--- config.mk ---
export PLATFORM = ihp-sg13g2
export DESIGN_NAME = load_store_unit
export DESIGN_NICKNAME = d
export VERILOG_FILES = /design/src/rtl/lsu_pkg.sv /design/src/rtl/lsu_lane_align.sv /design/src/rtl/load_store_unit.sv
export SDC_FILE = /design/constraint.sdc
export NUM_CORES = 1
export LEC_CHECK = 0
export BUFFER_PORTS_ARGS = -buffer_cell sg13g2_buf_2
export CORE_AREA = 18 18 229 232
export CTS_BUF_LIST = sg13g2_buf_2
export DETAILED_ROUTE_END_ITERATION = 16
export DIE_AREA = 0 0 247 250
export GPL_TIMING_DRIVEN = 0
export HOLD_SLACK_MARGIN = 0.02
export PLACE_DENSITY = 0.83
export SETUP_SLACK_MARGIN = 0.05
export SYNTH_ARGS = -nofsm -noshare
export SYNTH_HDL_FRONTEND = slang
export SYNTH_SLANG_ARGS = --single-unit
--- constraint.sdc ---
create_clock -name clk -period 3.8 [get_ports clk]
set_input_delay 0.57 -clock clk [delete_from_list [all_inputs] [get_ports clk]]
set_output_delay 0.57 -clock clk [all_outputs]
set_load 0.005 [all_outputs]
--- src/rtl/lsu_pkg.sv ---
// Shared types and helpers for the load/store unit: FSM states, funct3 codes,
// access-size decode and funct3 normalisation (depends on LSU_FAULT_EN).
package lsu_pkg;

  typedef enum logic [2:0] {IDLE, RD, WR, RESP, FAULT_RESP} lsu_state_e;

  localparam logic [2:0] F3_B  = 3'b000;
  localparam logic [2:0] F3_H  = 3'b001;
  localparam logic [2:0] F3_W  = 3'b010;
  localparam logic [2:0] F3_D  = 3'b011;
  localparam logic [2:0] F3_BU = 3'b100;
  localparam logic [2:0] F3_HU = 3'b101;
  localparam logic [2:0] F3_WU = 3'b110;

  function automatic logic [3:0] size_bytes(input logic [2:0] funct3);
    case (funct3[1:0])
      2'b00:   return 4'd1;
      2'b01:   return 4'd2;
      2'b10:   return 4'd4;
      default: return 4'd8;
    endcase
  endfunction

  // Without fault checking, illegal encodings are folded onto legal ones.
  function automatic logic [2:0] norm_f3(input logic write, input logic [2:0] funct3);
`ifdef LSU_FAULT_EN
    if (write) return funct3;
    return funct3;
`else
    if (funct3 == 3'b111) return F3_D;
    if (write && funct3[2]) return {1'b0, funct3[1:0]};
    return funct3;
`endif
  endfunction

endpackage

--- src/rtl/lsu_lane_align.sv ---
// Combinational byte-lane alignment: load extraction/extension, store merge
// into a doubleword, and request fault detection (with LSU_FAULT_EN).
module lsu_lane_align
  import lsu_pkg::*;
(
  input  logic [63:0] rbuf,
  input  logic [63:0] wdata,
  input  logic [2:0]  funct3,
  input  logic [2:0]  offset,
  input  logic        write,
  output logic [63:0] load_data,
  output logic [63:0] store_data,
  output logic        fault
);

  logic [2:0]  eff_f3;
  logic [3:0]  size;
  logic [2:0]  off_eff;
  logic [5:0]  shamt;
  logic [63:0] shifted;
  logic [63:0] width_mask;

  assign eff_f3 = norm_f3(write, funct3);
  assign size   = size_bytes(eff_f3);

`ifdef LSU_FAULT_EN
  assign off_eff = offset;
  assign fault   = (funct3 == 3'b111) || (write && funct3[2]) ||
                   ((offset & (size[2:0] - 3'd1)) != 3'd0);
`else
  assign off_eff = offset & ~(size[2:0] - 3'd1);
  assign fault   = 1'b0;
`endif

  assign shamt   = {off_eff, 3'b000};
  assign shifted = rbuf >> shamt;

  always_comb begin
    width_mask = '1;
    case (size)
      4'd1:    width_mask = 64'h0000_0000_0000_00FF;
      4'd2:    width_mask = 64'h0000_0000_0000_FFFF;
      4'd4:    width_mask = 64'h0000_0000_FFFF_FFFF;
      default: width_mask = '1;
    endcase
  end

  always_comb begin
    load_data = shifted;
    case (eff_f3)
      F3_B:    load_data = {{56{shifted[7]}},  shifted[7:0]};
      F3_H:    load_data = {{48{shifted[15]}}, shifted[15:0]};
      F3_W:    load_data = {{32{shifted[31]}}, shifted[31:0]};
      F3_BU:   load_data = {56'd0, shifted[7:0]};
      F3_HU:   load_data = {48'd0, shifted[15:0]};
      F3_WU:   load_data = {32'd0, shifted[31:0]};
      default: load_data = shifted;
    endcase
  end

  assign store_data = (rbuf & ~(width_mask << shamt)) | ((wdata & width_mask) << shamt);

endmodule

--- src/rtl/load_store_unit.sv ---
// Load/store sequencer onto a 64-bit data memory with registered strobes;
// sub-doubleword stores are read-modify-write. Optional: LSU_FAULT_EN.
module load_store_unit
  import lsu_pkg::*;
#(
  parameter int DM_ADDRESS = 9,
  parameter int DATA_W     = 64
) (
  input  logic                  clk,
  input  logic                  rst_n,
  input  logic                  req_valid,
  output logic                  req_ready,
  input  logic                  req_write,
  input  logic [2:0]            req_funct3,
  input  logic [DM_ADDRESS+2:0] req_addr,
  input  logic [DATA_W-1:0]     req_wdata,
  output logic                  resp_valid,
  output logic [DATA_W-1:0]     resp_rdata,
  output logic                  resp_fault,
  output logic                  MemRead,
  output logic                  MemWrite,
  output logic [DM_ADDRESS-1:0] a,
  output logic [DATA_W-1:0]     wd,
  input  logic [DATA_W-1:0]     rd
);

  lsu_state_e  state_q, state_d;
  logic        write_q;
  logic [2:0]  f3_q;
  logic [2:0]  off_q;
  logic [63:0] wdata_q;
  logic [63:0] rbuf;

  logic        idle;
  logic [63:0] al_rbuf, al_wdata, load_data, store_data;
  logic [2:0]  al_f3, al_off;
  logic        al_write, fault;

  assign idle = (state_q == IDLE);

  // In IDLE the aligner sees the incoming request (fault check, D-store data);
  // in RD it merges against live memory data so wd is ready at the WR edge.
  assign al_rbuf  = (state_q == RD) ? rd : rbuf;
  assign al_wdata = idle ? req_wdata : wdata_q;
  assign al_f3    = idle ? req_funct3 : f3_q;
  assign al_off   = idle ? req_addr[2:0] : off_q;
  assign al_write = idle ? req_write : write_q;

  lsu_lane_align u_align (
    .rbuf       (al_rbuf),
    .wdata      (al_wdata),
    .funct3     (al_f3),
    .offset     (al_off),
    .write      (al_write),
    .load_data  (load_data),
    .store_data (store_data),
    .fault      (fault)
  );

  always_ff @(posedge clk or negedge rst_n) begin
    if (!rst_n) state_q <= IDLE;
    else        state_q <= state_d;
  end

  always_comb begin
    state_d = state_q;
    case (state_q)
      IDLE: begin
        if (req_valid) begin
          if (fault)
            state_d = FAULT_RESP;
          else if (req_write && norm_f3(req_write, req_funct3) == F3_D)
            state_d = WR;
          else
            state_d = RD;
        end
      end
      RD:         state_d = write_q ? WR : RESP;
      WR:         state_d = RESP;
      RESP:       state_d = IDLE;
      FAULT_RESP: state_d = IDLE;
      default:    state_d = IDLE;
    endcase
  end

  always_comb begin
    req_ready  = idle;
    resp_valid = (state_q == RESP) || (state_q == FAULT_RESP);
    resp_rdata = (state_q == RESP && !write_q) ? load_data : '0;
`ifdef LSU_FAULT_EN
    resp_fault = (state_q == FAULT_RESP);
`else
    resp_fault = 1'b0;
`endif
  end

  // Strobes are derived from the next state so they only change on edges.
  always_ff @(posedge clk or negedge rst_n) begin
    if (!rst_n) begin
      write_q  <= 1'b0;
      f3_q     <= '0;
      off_q    <= '0;
      wdata_q  <= '0;
      rbuf     <= '0;
      a        <= '0;
      wd       <= '0;
      MemRead  <= 1'b0;
      MemWrite <= 1'b0;
    end else begin
      if (idle && req_valid) begin
        write_q <= req_write;
        f3_q    <= req_funct3;
        off_q   <= req_addr[2:0];
        wdata_q <= req_wdata;
        if (!fault) a <= req_addr[DM_ADDRESS+2:3];
      end
      if (state_q == RD) rbuf <= rd;
      if (state_d == WR && state_q != WR) wd <= store_data;
      MemRead  <= (state_d == RD);
      MemWrite <= (state_d == WR);
    end
  end

endmodule
--- ihp-sg13g2_excerpts/config.mk ---
# Some lines of ihp-sg13g2/config.mk
# The design's config.mk overrides what is set with ?=.
export DONT_USE_CELLS += \
sg13g2_lgcp_1 \
sg13g2_sighold \
sg13g2_slgcp_1 \
sg13g2_dfrbp_2
export CORE_MARGIN ?= 17.5
export PLACE_DENSITY ?= 0.65
export MIN_ROUTING_LAYER    ?= Metal2
export MAX_ROUTING_LAYER    ?= Metal5
--- ihp-sg13g2_excerpts/tech.lef ---
# Some lines of ihp-sg13g2/lef/sg13g2_tech.lef
LAYER Metal1
  TYPE ROUTING ;
  DIRECTION HORIZONTAL ;
  PITCH 0.42 ;
  WIDTH 0.16 ;
END Metal1
LAYER Metal2
  TYPE ROUTING ;
  DIRECTION VERTICAL ;
  PITCH 0.48 ;
  WIDTH 0.20 ;
END Metal2
LAYER Metal3
  TYPE ROUTING ;
  DIRECTION HORIZONTAL ;
  PITCH 0.42 ;
  WIDTH 0.20 ;
END Metal3
LAYER Metal4
  TYPE ROUTING ;
  DIRECTION VERTICAL ;
  PITCH 0.48 ;
  WIDTH 0.20 ;
END Metal4
LAYER Metal5
  TYPE ROUTING ;
  DIRECTION HORIZONTAL ;
  PITCH 0.42 ;
  WIDTH 0.20 ;
END Metal5
# Some lines of ihp-sg13g2/lef/sg13g2_stdcell.lef
SITE CoreSite
  CLASS CORE ;
  SIZE 0.48 BY 3.78 ;
END CoreSite
--- ihp-sg13g2_excerpts/setRC.tcl ---
# Some lines of ihp-sg13g2/setRC.tcl
# kohm/um and pF/um, for estimates until the routed wires are extracted.
set_layer_rc -layer Metal2 -resistance 2.53519E-03 -capacitance 1.69121E-04
set_layer_rc -layer Metal3 -resistance 1.54329E-03 -capacitance 1.82832E-04
set_layer_rc -layer Metal4 -resistance 6.31424E-04 -capacitance 1.66454E-04
set_layer_rc -layer Metal5 -resistance 6.84051E-04 -capacitance 8.57431E-05
set_wire_rc -signal -resistance 2.07259E-03 -capacitance 1.73072E-04
set_wire_rc -clock -resistance 2.48603E-03 -capacitance 1.44812E-04
--- ihp-sg13g2_excerpts/cells.lib ---
/* An excerpt, not the whole library; the values are those that the flow read. Cells: for some kinds
   of gate, the type with the most total area after synthesis of run 1. Some cells of the worst
   setup path after layout of run 1 are included. Delay tables are given for some arcs of that path,
   cut to the rows and columns near its slews and loads. Of an arc's conditions, only those that set
   its delay on the path are kept. Other cells, attributes and tables are omitted. */
/* ihp-sg13g2/lib/sg13g2_stdcell_typ_1p20V_25C.lib */
library (sg13g2_stdcell_typ_1p20V_25C) {
  delay_model : table_lookup;
  capacitive_load_unit (1,pf);
  leakage_power_unit : "1pW";
  time_unit : "1ns";
  voltage_unit : "1V";
  nom_temperature : 25;
  nom_voltage : 1.2;
  operating_conditions (sg13g2_stdcell_typ_1p20V_25C) {
    process : 1;
    temperature : 25;
    voltage : 1.2;
  }
  lu_table_template (TIMING_DELAY_7x7ds1) {
    variable_1 : input_net_transition;
    variable_2 : total_output_net_capacitance;
  }
  cell (sg13g2_a21oi_1) {
    area : 9.072;
    cell_leakage_power : 114.477;
    pin (Y) {
      direction : "output";
      function : "!((A1*A2)+B1)";
      max_capacitance : 0.3;
    }
    pin (A1) {
      direction : "input";
      capacitance : 0.00301392;
    }
    pin (A2) {
      direction : "input";
      capacitance : 0.00304949;
    }
    pin (B1) {
      direction : "input";
      capacitance : 0.00287829;
    }
  }
  cell (sg13g2_a22oi_1) {
    area : 10.8486;
    pin (Y) {
      direction : "output";
      function : "!((A1*A2)+(B1*B2))";
      max_capacitance : 0.3;
      timing () {
        related_pin : "B2";
        timing_sense : negative_unate;
        timing_type : combinational;
        when : "(A1 * !A2)";
        cell_fall (TIMING_DELAY_7x7ds1) {
          index_1 ("0.0966, 0.174");
          index_2 ("0.001, 0.0234");
          values ( \
            "0.0598503, 0.170419", \
            "0.0741788, 0.206527" \
          );
        }
      }
    }
    pin (A1) {
      direction : "input";
      capacitance : 0.00310361;
    }
    pin (A2) {
      direction : "input";
      capacitance : 0.00309569;
    }
    pin (B1) {
      direction : "input";
      capacitance : 0.00303787;
    }
    pin (B2) {
      direction : "input";
      capacitance : 0.00301539;
    }
  }
  cell (sg13g2_buf_1) {
    area : 7.2576;
    cell_leakage_power : 110.317;
    pin (X) {
      direction : "output";
      function : "A";
      max_capacitance : 0.3;
      timing () {
        related_pin : "A";
        timing_sense : positive_unate;
        timing_type : combinational;
        cell_rise (TIMING_DELAY_7x7ds1) {
          index_1 ("0.0186, 0.0966, 0.174");
          index_2 ("0.001, 0.0234, 0.039");
          values ( \
            "0.0497009, 0.115315, 0.158891", \
            "0.0829743, 0.149228, 0.192875", \
            "0.103788, 0.170779, 0.214343" \
          );
        }
      }
    }
    pin (A) {
      direction : "input";
      capacitance : 0.00226339;
    }
  }
  cell (sg13g2_dfrbpq_1) {
    area : 48.9888;
    cell_leakage_power : 510.516;
    pin (Q) {
      direction : "output";
      function : "IQ";
      max_capacitance : 0.3;
      timing () {
        related_pin : "CLK";
        timing_sense : non_unate;
        timing_type : rising_edge;
        cell_fall (TIMING_DELAY_7x7ds1) {
          index_1 ("0.0186, 0.0966");
          index_2 ("0.001, 0.0234");
          values ( \
            "0.154285, 0.209118", \
            "0.191894, 0.246853" \
          );
        }
      }
    }
    pin (CLK) {
      direction : "input";
      capacitance : 0.00276968;
    }
    pin (D) {
      direction : "input";
      capacitance : 0.00141962;
    }
    pin (RESET_B) {
      direction : "input";
      capacitance : 0.00508666;
    }
    ff (IQ,IQN) {
      clear : "RESET_B'";
      clocked_on : "CLK";
      next_state : "D";
    }
  }
  cell (sg13g2_mux2_1) {
    area : 18.144;
    cell_leakage_power : 246.339;
    pin (X) {
      direction : "output";
      function : "(!S*A0)+(S*A1)";
      max_capacitance : 0.3;
      timing () {
        related_pin : "S";
        timing_sense : negative_unate;
        timing_type : combinational;
        when : "(A0 * !A1)";
        cell_rise (TIMING_DELAY_7x7ds1) {
          index_1 ("0.0186, 0.0966, 0.174, 0.3294");
          index_2 ("0.001, 0.0234, 0.039");
          values ( \
            "0.115562, 0.184804, 0.228487", \
            "0.148863, 0.218209, 0.261906", \
            "0.169573, 0.238893, 0.282511", \
            "0.198968, 0.268352, 0.312032" \
          );
        }
      }
    }
    pin (A0) {
      direction : "input";
      capacitance : 0.00278055;
    }
    pin (A1) {
      direction : "input";
      capacitance : 0.00288461;
    }
    pin (S) {
      direction : "input";
      capacitance : 0.00505031;
    }
  }
  cell (sg13g2_nand2_1) {
    area : 7.2576;
    cell_leakage_power : 81.2456;
    pin (Y) {
      direction : "output";
      function : "!(A*B)";
      max_capacitance : 0.3;
    }
    pin (A) {
      direction : "input";
      capacitance : 0.00288593;
    }
    pin (B) {
      direction : "input";
      capacitance : 0.00297812;
    }
  }
  cell (sg13g2_nor2_1) {
    area : 7.2576;
    pin (Y) {
      direction : "output";
      function : "!(A+B)";
      max_capacitance : 0.3;
      timing () {
        related_pin : "A";
        timing_sense : negative_unate;
        timing_type : combinational;
        cell_fall (TIMING_DELAY_7x7ds1) {
          index_1 ("0.0966, 0.174, 0.3294");
          index_2 ("0.001, 0.0234, 0.039");
          values ( \
            "0.0514367, 0.123247, 0.160424", \
            "0.0665129, 0.158645, 0.202051", \
            "0.0866908, 0.21205, 0.267323" \
          );
        }
      }
      timing () {
        related_pin : "B";
        timing_sense : negative_unate;
        timing_type : combinational;
        cell_rise (TIMING_DELAY_7x7ds1) {
          index_1 ("0.0966, 0.174");
          index_2 ("0.001, 0.0234, 0.039");
          values ( \
            "0.0583183, 0.203188, 0.293381", \
            "0.0706742, 0.236449, 0.327929" \
          );
        }
      }
    }
    pin (A) {
      direction : "input";
      capacitance : 0.00304068;
    }
    pin (B) {
      direction : "input";
      capacitance : 0.00291906;
    }
  }
  cell (sg13g2_or2_2) {
    area : 10.8864;
    pin (X) {
      direction : "output";
      function : "(A+B)";
      max_capacitance : 0.6;
      timing () {
        related_pin : "B";
        timing_sense : positive_unate;
        timing_type : combinational;
        cell_fall (TIMING_DELAY_7x7ds1) {
          index_1 ("0.0186, 0.0966");
          index_2 ("0.001, 0.0468, 0.078");
          values ( \
            "0.114227, 0.192783, 0.230313", \
            "0.148559, 0.22736, 0.2652" \
          );
        }
      }
    }
    pin (A) {
      direction : "input";
      capacitance : 0.00245609;
    }
    pin (B) {
      direction : "input";
      capacitance : 0.00228363;
    }
  }
}
# == Use of the excerpt's cells after synthesis of run 1 ==
# synth_cell_usage
cell,count,area_um2
dfrbpq_1,212,10385.6
mux2_1,236,4282.0
a21oi_1,141,1279.2
nand2_1,128,929.0
buf_1,90,653.2
a22oi_1,54,585.8
nor2_1,78,566.1
or2_2,1,10.9
types not in the excerpt (25),291,3151.6
all cells,1231,21843.3

# == Worst setup path after layout of run 1, arc by arc ==
# Loads are pin plus wire capacitance. Wire resistance can move a delay away from a plain table lookup.
# layout_launch
path_type,register -> output
launch_clock_arrival_ns,0.4619
# layout_arcs
cell,pins,edge_in_out,wire_delay_in_ns,input_slew_ns,load_pF,cell_delay_ns,t_out_ns
dfrbpq_1,CLK -> Q,rise -> fall,0.0000,0.0641,0.0116,0.2020,0.6639
buf_8,A -> X,fall -> fall,0.0002,0.0439,0.0309,0.0856,0.7497
or2_2,B -> X,fall -> fall,0.0002,0.0272,0.0101,0.1336,0.8835
buf_8,A -> X,fall -> fall,0.0001,0.0425,0.0354,0.0865,0.9701
buf_8,A -> X,fall -> fall,0.0004,0.0286,0.0161,0.0731,1.0436
buf_1,A -> X,fall -> fall,0.0002,0.0218,0.0432,0.1532,1.1968
mux2_1,S -> X,fall -> rise,0.0001,0.1383,0.0211,0.2222,1.4192
nor2_1,A -> Y,rise -> fall,0.0002,0.0986,0.0033,0.0593,1.4788
buf_2,A -> X,fall -> fall,0.0000,0.0364,0.0146,0.0876,1.5664
buf_1,A -> X,fall -> fall,0.0001,0.0348,0.0407,0.1530,1.7195
nor2_1,B -> Y,fall -> rise,0.0005,0.1307,0.0030,0.0778,1.7978
buf_1,A -> X,rise -> rise,0.0000,0.0634,0.0104,0.0964,1.8943
buf_1,A -> X,rise -> rise,0.0001,0.0517,0.0373,0.1684,2.0628
buf_1,A -> X,rise -> rise,0.0004,0.1574,0.0262,0.1737,2.2369
buf_2,A -> X,rise -> rise,0.0004,0.1136,0.0465,0.1693,2.4066
buf_1,A -> X,rise -> rise,0.0006,0.1026,0.0110,0.1142,2.5214
buf_2,A -> X,rise -> rise,0.0001,0.0550,0.0504,0.1483,2.6698
a22oi_1,B2 -> Y,rise -> fall,0.0021,0.1092,0.0037,0.0760,2.7479
a21oi_1,A1 -> Y,fall -> rise,0.0000,0.0758,0.0156,0.1546,2.9025
buf_2,A -> X,rise -> rise,0.0003,0.1640,0.0086,0.1266,3.0295
# layout_path_end
arrival_time_ns,3.0296
t_required_ns,3.2300
setup_slack_ns,0.2004

==> results.md, run 1 <==
* Crit. Startpoint: state_q[1]
* DR WL Metal3 at 32.9 mm
* Crit path time final at 3.60 ns
* Reg2Reg Depth at 17
* Overflow after GRT at 0
* Fill cell count at 2,346
* Vert. Die Dim at 250 um
* Via count at 12,400
* WL Metal2 at 29.1 mm
* RePlAce Congestion at 0.622
* Syn Nets at 1,378
* Final setup vio count at 0
* # clock sinks at 212
* Total track usage at 0.147
* Tcrit/Tclk final at 0.947
* Most common cell after layout, fill and taps aside: buf_2
* Mapped Avg Cell Area at 17.7 um^2
* RSZ-0062 raised after global routing: false
* Slew margin rel. at 0.826
* Max-fanout violation count at 0
* 1st-pass router iterations at 5
* DRC at 0
* Seq/Total Area, Yosys at 0.475
* Achievable frequency at 0.278 GHz
* Worst-path maximum fanout at 8
* CTS tree: done
* Max-cap violation count at 0
* CP Capture Point: resp_rdata[0]
* Final #Nets at 1,859
* Post-synthesis simple-gate area fraction at 0.115
* # Taps at 0
* Starting Density at 0.490
* Synthesis-to-finish area growth at 19.9%
* Hold crit path type: in -> reg
* N_diodes at 0
* Clock latency on the worst-skew pair at 0.50 ns
* Post-route ant nets at 0
* Total negative setup slack at 0 ns
* Largest net degree at the start of global routing at 9
* #FFs+latches synth at 212
* Final HPWL DP at 59.3 mm
* Layout cell share with drive strength beyond 1 at 0.251
* Largest family of logic cells by synthesized area: multiplexers
* Final Max Tran Viols at 0
* Post-synthesis compound-gate area fraction at 0.156
* CTS hold repair buffers at 0
* Metal4 wire len at 8.67 mm
* Synth Instances at 1,231
* First-pass GRT wire length at 99.2 mm
* Antenna violations before repair at 1
* Critical path capture point type: primary output
* Post-DR vias/cell at 7.11
* Worst setup SP type: register
* Die X at 247 um
* XOR/XNOR Fraction of Synth Area at 0
* WL/cell at 40.8 um
* Worst Skew at 0.0703 ns
* YS warnings at 1
* Ports at 289
* Hold-critical path depth at 3
* Status: completed
* Worst EP arrival at 3.03 ns
* Reg clk slew, reported paths at 0.07 ns
* Die Area at 61,800 um^2
* Worst R2R Setup Slack at 1.05 ns
* Proportion of synthesized area in mux cells at 0.199
* Highest-count cells in the layout ignoring fill and taps: buf_2, mux2_1, buf_1
* CTS Root Cell: buf_2
* Htree depth at 3
* Endpoints failing hold at 0
* Critical R2R Capture: wdata_q[58]
* Total Wirelength at 71.1 mm
* WS Path Type: reg -> out
* Critical Path RT at 3.23 ns
* Cell variety after synth at 33
* Worst-margin pin slew at 0.437 ns
* I/O Buffers at 286
* Drt first-iter violations at 1,400
* Clk buf depth at 3
* Vias in the first global route at 12,300
* Core box area at 44,600 um^2
* Mapped Area at 21,800 um^2
* Rows at 56
* CTS buffer count at 60
* Worst R2R Start: state_q[1]
==> final cells by class <==
| class | instances | area, um^2 | area share |
|---|---|---|---|
| Multi-Input combinational cell | 876 | 10200 | 0.391 |
| Clock buffer | 65 | 590 | 0.0225 |
| Timing Repair Buffer | 419 | 3590 | 0.137 |
| Tie cell | 1 | 7.26 | 0.000277 |
| Clock inverter | 29 | 172 | 0.00658 |
| Buffer | 119 | 1080 | 0.0411 |
| Sequential cell | 212 | 10400 | 0.396 |
| Inverter | 23 | 125 | 0.00478 |
==> through the flow <==
step / instance area [um^2] / instances / hold WS, ns / setup WS [ns] / util
after floorplan: 21800 / 1231 / 0.272 / 1.20 / -
after global placement: 24400 / 1517 / 0.281 / 0.455 / 0.548
after detailed placement: 25400 / 1648 / 0.294 / 0.137 / 0.569
after CTS: 26200 / 1742 / 0.281 / 0.0703 / 0.586
after global routing: 26200 / 1744 / 0.222 / 0.0853 / 0.587
final: 26200 / 1744 / 0.272 / 0.200 / 0.587
==> worst min path at each step <==
stage	startpoint	endpoint
floorplan	off_q[0]	off_q[0]
global placement	off_q[0]	off_q[0]
detailed placement	wd[41]	wd[41]
CTS	req_addr[3]	a[0]
global route	req_addr[3]	a[0]
finish	req_addr[2]	off_q[2]
==> worst max-delay path: stages, from the launching register on <==
cell	delay (ns)
dfrbpq_1	0.20
buf_8	0.09
or2_2	0.13
buf_8	0.09
buf_8	0.07
buf_1	0.15
mux2_1	0.22
nor2_1	0.06
buf_2	0.09
buf_1	0.15
nor2_1	0.08
buf_1	0.10
buf_1	0.17
buf_1	0.17
buf_2	0.17
buf_1	0.11
buf_2	0.15
a22oi_1	0.08
a21oi_1	0.15
buf_2	0.13
==> routing by layer <==
| metal | vias up | part of all wire | global-route usage |
|---|---|---|---|
| Metal5 | - | 0.0070 | 0 |
| Metal4 | 89 | 0.12 | 0.0281 |
| Metal3 | 946 | 0.46 | 0.242 |
| Metal2 | 5846 | 0.41 | 0.331 |
| Metal1 | 5520 | - | - |
==> cells in the mapped netlist <==
library cell  count  area [um^2]
mux4_1            1         38.1
a21oi_1         141         1280
buf_1            90          653
nand2_2           1         10.9
nor2b_1          16          145
dfrbpq_1        212        10400
and4_1            1         14.5
a21oi_2          30          435
nor3_2            3         49.0
inv_1            23          125
nand2_1         128          929
or2_1             8         72.6
nor2_2            3         32.7
nor3_1            8         72.6
a22oi_1          54          586
a221oi_1         28          406
and2_1           24          218
mux2_2            1         20.0
or3_1             2         25.4
or2_2             1         10.9
a21o_1            4         50.8
buf_2            16          145
tielo             1         7.26
nor4_1            2         21.8
nand3_1          25          227
buf_8            10          236
nand2b_1          7         63.5
mux2_1          236         4280
nand3b_1          2         25.4
nor4_2            1         21.8
buf_4             3         43.5
nor2_1           78          566
o21ai_1          71          644
==> timing repair <==
action	CTS	global route
setup buffers	0	2
pin swaps	1	2
setup endpoints to repair	11	38
cloned	0	0
resized for setup	3	5
endpoints found under the hold margin	0	0
==> registers in the layout (all words and copies together), names as in the netlist <==
register	flops
rbuf	64
wd	64
wdata_q	64
a	9
f3_q	3
off_q	3
state_q	2
MemRead	1
MemWrite	1
write_q	1
==> kinds of logic after synthesis <==
logic type / Yosys count
flip-flops: 212
multiplexers: 238
buffers and inverters: 142
AO/OA/AOI/OAI: 328
other: 1
AND/OR/NAND/NOR: 310
Power of run 1 is not shown: default switching activity piles up to over one toggle a cycle in this logic, so the estimate is an artifact.
==> run 2, diff against run 1 <==
PLACE_DENSITY = 0.74   (was 0.83)
==> results.md, run 2 (synthesis results as in run 1) <==
* I/O Buffers at 286
* DR WL Metal3 at 33.1 mm
* Metal4 wire len at 7.24 mm
* WS Path Type: reg -> out
* CTS buffer count at 58
* Final setup vio count at 0
* WL/cell at 40.5 um
* Critical Path RT at 3.23 ns
* Post-DR vias/cell at 6.94
* Crit path time final at 3.59 ns
* Worst setup SP type: register
* Vias in the first global route at 12,300
* Max-fanout violation count at 0
* # clock sinks at 212
* Critical path's most frequent cell: buf_1
* Vert. Die Dim at 250 um
* Biggest regs: rbuf: 64 flops, wd: 64 flops, wdata_q: 64 flops
* Starting Density at 0.490
* Antenna violations before repair at 0
* Placed Instances at 1,649
* Setup WS pre-CTS at 0.148 ns
* Layout cell share with drive strength beyond 1 at 0.248
* Worst-path maximum fanout at 8
* Worst R2R Setup Slack at 1.07 ns
* Overflow after GRT at 0
* Total negative setup slack at 0 ns
* WL Metal2 at 29.7 mm
* # Taps at 0
* Most common cell after layout, fill and taps aside: buf_2
* Non-filler cells, final at 1,743
* Final #Nets at 1,858
* Largest net degree at the start of global routing at 9
* Ports at 289
* Area of the multi-input gates at 10,200 um^2
* Final HPWL DP at 58.9 mm
* Fill cell count at 2,390
* Achievable frequency at 0.279 GHz
* Reg clk slew, reported paths at 0.06 ns
* Reg2Reg Depth at 17
* Clk buf depth at 3
* CP Cell Sequence: buf_8 > or2_2 > buf_8 > buf_8 > buf_1 > inv_1 > buf_1 > buf_2 > buf_1 > a21o_1 > buf_1 > buf_1 > buf_1 > buf_1 > o21ai_1 > a21oi_1 > buf_2
* CTS Root Cell: buf_2
* N_diodes at 0
* Final Max Tran Viols at 0
* Synthesis-to-finish area growth at 19.9%
* Total Wirelength at 70.6 mm
* Worst R2R Start: state_q[0]
* Critical path capture point type: primary output
* Tcrit/Tclk final at 0.944
* First-pass GRT wire length at 99.5 mm
* Status: completed
* Htree depth at 3
* RePlAce Congestion at 0.618
* Critical R2R Capture: wdata_q[54]
* CTS tree: done
* Core box area at 44,600 um^2
* Hold crit path type: in -> reg
* Post-route ant nets at 0
* Endpoints failing hold at 0
* Clock latency on the worst-skew pair at 0.49 ns
* Worst-margin pin slew at 0.536 ns
* Die X at 247 um
* RSZ-0062 raised after global routing: false
* FF/Latch Area at 10,400 um^2
* Crit. Startpoint: state_q[0]
* Rows at 56
* Critical Path Max Stage Delay at 0.21 ns
* Max-cap violation count at 0
* Core Util, Final at 0.587
* Slew margin rel. at 0.786
* DRC at 0
* 1st-pass router iterations at 5
* Via count at 12,100
* CP Capture Point: resp_rdata[28]
* CTS hold repair buffers at 0
* Slowest-stage cell, CP: buf_1
* Drt first-iter violations at 1,248
* Die Area at 61,800 um^2
* Total track usage at 0.147
* Highest-count cells in the layout ignoring fill and taps: buf_2, mux2_1, buf_1
* Worst EP arrival at 3.02 ns
* Worst setup margin at 0.213 ns
* Worst Skew at 0.0522 ns
run 2: changes by cell type in the layout (fill, tap and decap cells not counted):
| cell | change |
|---|---|
| inv_2 | -4 |
| buf_2 | -3 |
| inv_4 | +1 |
| buf_1 | +3 |
| buf_4 | +1 |
| inv_1 | +1 |
run 2: worst min path at each step:
stage,depth (start not counted),from,to,slack [ns]
global route,2,req_addr[11],a[8],0.23
global placement,2,off_q[0],off_q[0],0.28
finish,3,req_addr[0],off_q[0],0.29
floorplan,2,off_q[0],off_q[0],0.27
detailed placement,2,off_q[0],off_q[0],0.29
CTS,2,req_addr[11],a[8],0.28
run 2: metrics by stage:
step / hold WS [ns] / cell area, um^2
global route: 0.226 / 26200
CTS: 0.278 / 26200
global placement: 0.283 / 24400
finish: 0.289 / 26200
floorplan: 0.272 / 21800
detailed placement: 0.289 / 25400
run 2: critical path: cells and delay by family, from the launching register on:
kind	cells	cell delay, ns
buffers and inverters	13	1.78
AO/OA/AOI/OAI	3	0.45
flip-flops	1	0.19
AND/OR/NAND/NOR	1	0.14
run 2: layer usage:
layer   vias to the layer above  track usage  share of wire
Metal1                     5518            -              -
Metal2                     5779        0.335           0.42
Metal3                      723        0.245           0.47
Metal4                       72       0.0205           0.10
Metal5                        -     0.000613         0.0074
run 2: area by class of cell:
class                      count  share of cell area
timing repair buffer         420               0.137
clock inverter                27             0.00610
multi-input combinational    876               0.391
buffer                       119              0.0411
tie                            1            0.000277
clock buffer                  65              0.0225
inverter                      23             0.00478
sequential                   212               0.396
run 2: timing repair:
item,4_1_cts,5_1_grt
pin swaps,0,2
setup buffers,0,2
resized for setup,3,4
endpoints found under the hold margin,0,0
setup endpoints to repair,10,45
Power of run 2 is left out for the same reason.
==> run 3, diff against run 2 <==
CORE_AREA = 18 18 196 270   (was 18 18 229 232)
DIE_AREA = 0 0 214 288   (was 0 0 247 250)
==> results.md, run 3 (synthesis results as in run 1) <==
* Critical Path RT at 3.23 ns
* RePlAce Congestion at 0.594
* Starting Density at 0.493
* Worst setup SP type: input port
* Worst EP arrival at 3.06 ns
* Rows at 66
* Die X at 214 um
* WS Path Type: in -> out
* Die Area at 61,600 um^2
* Total Wirelength at 71.7 mm
* Reg clk slew, reported paths at 0.07 ns
* WHS at 0.260 ns
* Core Util, Final at 0.590
* CTS buffer count at 55
* Slew margin rel. at 0.802
* Biggest regs: rbuf: 64 flops, wd: 64 flops, wdata_q: 64 flops
* Layout cell share with drive strength beyond 1 at 0.250
* DRC at 0
* Max-cap violation count at 0
* Hold crit path type: in -> reg
* N_diodes at 0
* # Taps at 0
* I/O Buffers at 286
* # clock sinks at 212
* First-pass GRT wire length at 99.6 mm
* Vert. Die Dim at 288 um
* Antenna violations before repair at 0
* Endpoints failing hold at 0
* Area of the multi-input gates at 10,300 um^2
* Crit path time final at 3.63 ns
* Largest net degree at the start of global routing at 9
* Total negative setup slack at 0 ns
* CTS tree: done
* WL/cell at 41.3 um
* FF/Latch Area at 10,400 um^2
* Status: completed
* Clock latency on the worst-skew pair at 0.51 ns
* Core box area at 44,300 um^2
* Synthesis-to-finish area growth at 19.8%
* Worst Skew at 0.0847 ns
* Max-fanout violation count at 0
* CTS Root Cell: buf_2
* Worst-margin pin slew at 0.497 ns
* Critical path capture point type: primary output
* Total track usage at 0.149
* Achievable frequency at 0.275 GHz
* Drt first-iter violations at 1,290
* Via count at 12,300
* Worst-path maximum fanout at 8
* Final setup vio count at 0
* Final #Nets at 1,859
* Tcrit/Tclk final at 0.955
* Vias in the first global route at 11,800
* Overflow after GRT at 0
* Post-route ant nets at 0
* RSZ-0062 raised after global routing: true
* Fill cell count at 2,400
* Post-DR vias/cell at 7.06
* 1st-pass router iterations at 5
* Ports at 289
* Htree depth at 3
* Most common cell after layout, fill and taps aside: buf_2
* Final Max Tran Viols at 0
* Final HPWL DP at 60.4 mm
* Clk buf depth at 3
* Highest-count cells in the layout ignoring fill and taps: buf_2, mux2_1, dfrbpq_1
run 3: cell types whose count changed in the layout (fill, tap and decap cells not counted), sizes merged:
cell,change
inv,-2
buf,-4
run 3: metal layers:
layer   part of all wire  vias to the layer above  track usage  wire (um)
Metal1                 -                     5500            -          -
Metal2              0.45                     5916        0.364      32300
Metal3              0.42                      823        0.220      30300
Metal5            0.0025                        -            0        181
Metal4              0.12                       30       0.0276       8920
run 3: worst max-delay path: stages:
cell     delay, ns
buf_4         0.06
buf_1         0.16
nor4_2        0.18
a21oi_1       0.06
buf_2         0.12
buf_1         0.20
nor2_2        0.14
buf_2         0.13
buf_1         0.24
buf_2         0.16
buf_1         0.22
buf_2         0.15
buf_1         0.17
a21oi_1       0.11
nor2_1        0.08
o21ai_1       0.07
a21oi_1       0.11
buf_2         0.12
run 3: final timing paths:
path                          startpoint             end  slack [ns]  depth (start not counted)
max in group asynchronous          rst_n          wd[35]        2.15                          7
min                          req_addr[2]        off_q[2]        0.26                          3
min in group asynchronous          rst_n          wd[61]        0.49                          2
min reg2reg                       wd[39]          wd[39]        0.31                          2
max                        req_funct3[1]  resp_rdata[28]        0.17                         18
max reg2reg                   state_q[1]     wdata_q[37]        0.86                         17
run 3: area by class of cell:
class,count,share of cell area
multi-input combinational,876,0.392
buffer,119,0.0414
clock buffer,57,0.0198
sequential,212,0.397
clock inverter,25,0.00555
inverter,23,0.00479
timing repair buffer,424,0.139
tie,1,0.000277
run 3: repair_timing:
action	4_1_cts	5_1_grt
pin swaps	0	3
setup endpoints to repair	14	52
setup buffers	0	5
cloned	0	0
endpoints found under the hold margin	0	0
gates resized for setup	4	14
hold buffers	0	0
run 3: stage by stage:
| step | cells | setup slack, ns | area, um^2 |
|---|---|---|---|
| after CTS | 1732 | 0.0742 | 26100 |
| after floorplan | 1231 | 1.20 | 21800 |
| final | 1737 | 0.169 | 26200 |
| after global routing | 1737 | 0.0304 | 26200 |
| after global placement | 1517 | 0.347 | 24400 |
| after detailed placement | 1650 | 0.204 | 25400 |
Power of run 3 is left out for the same reason.
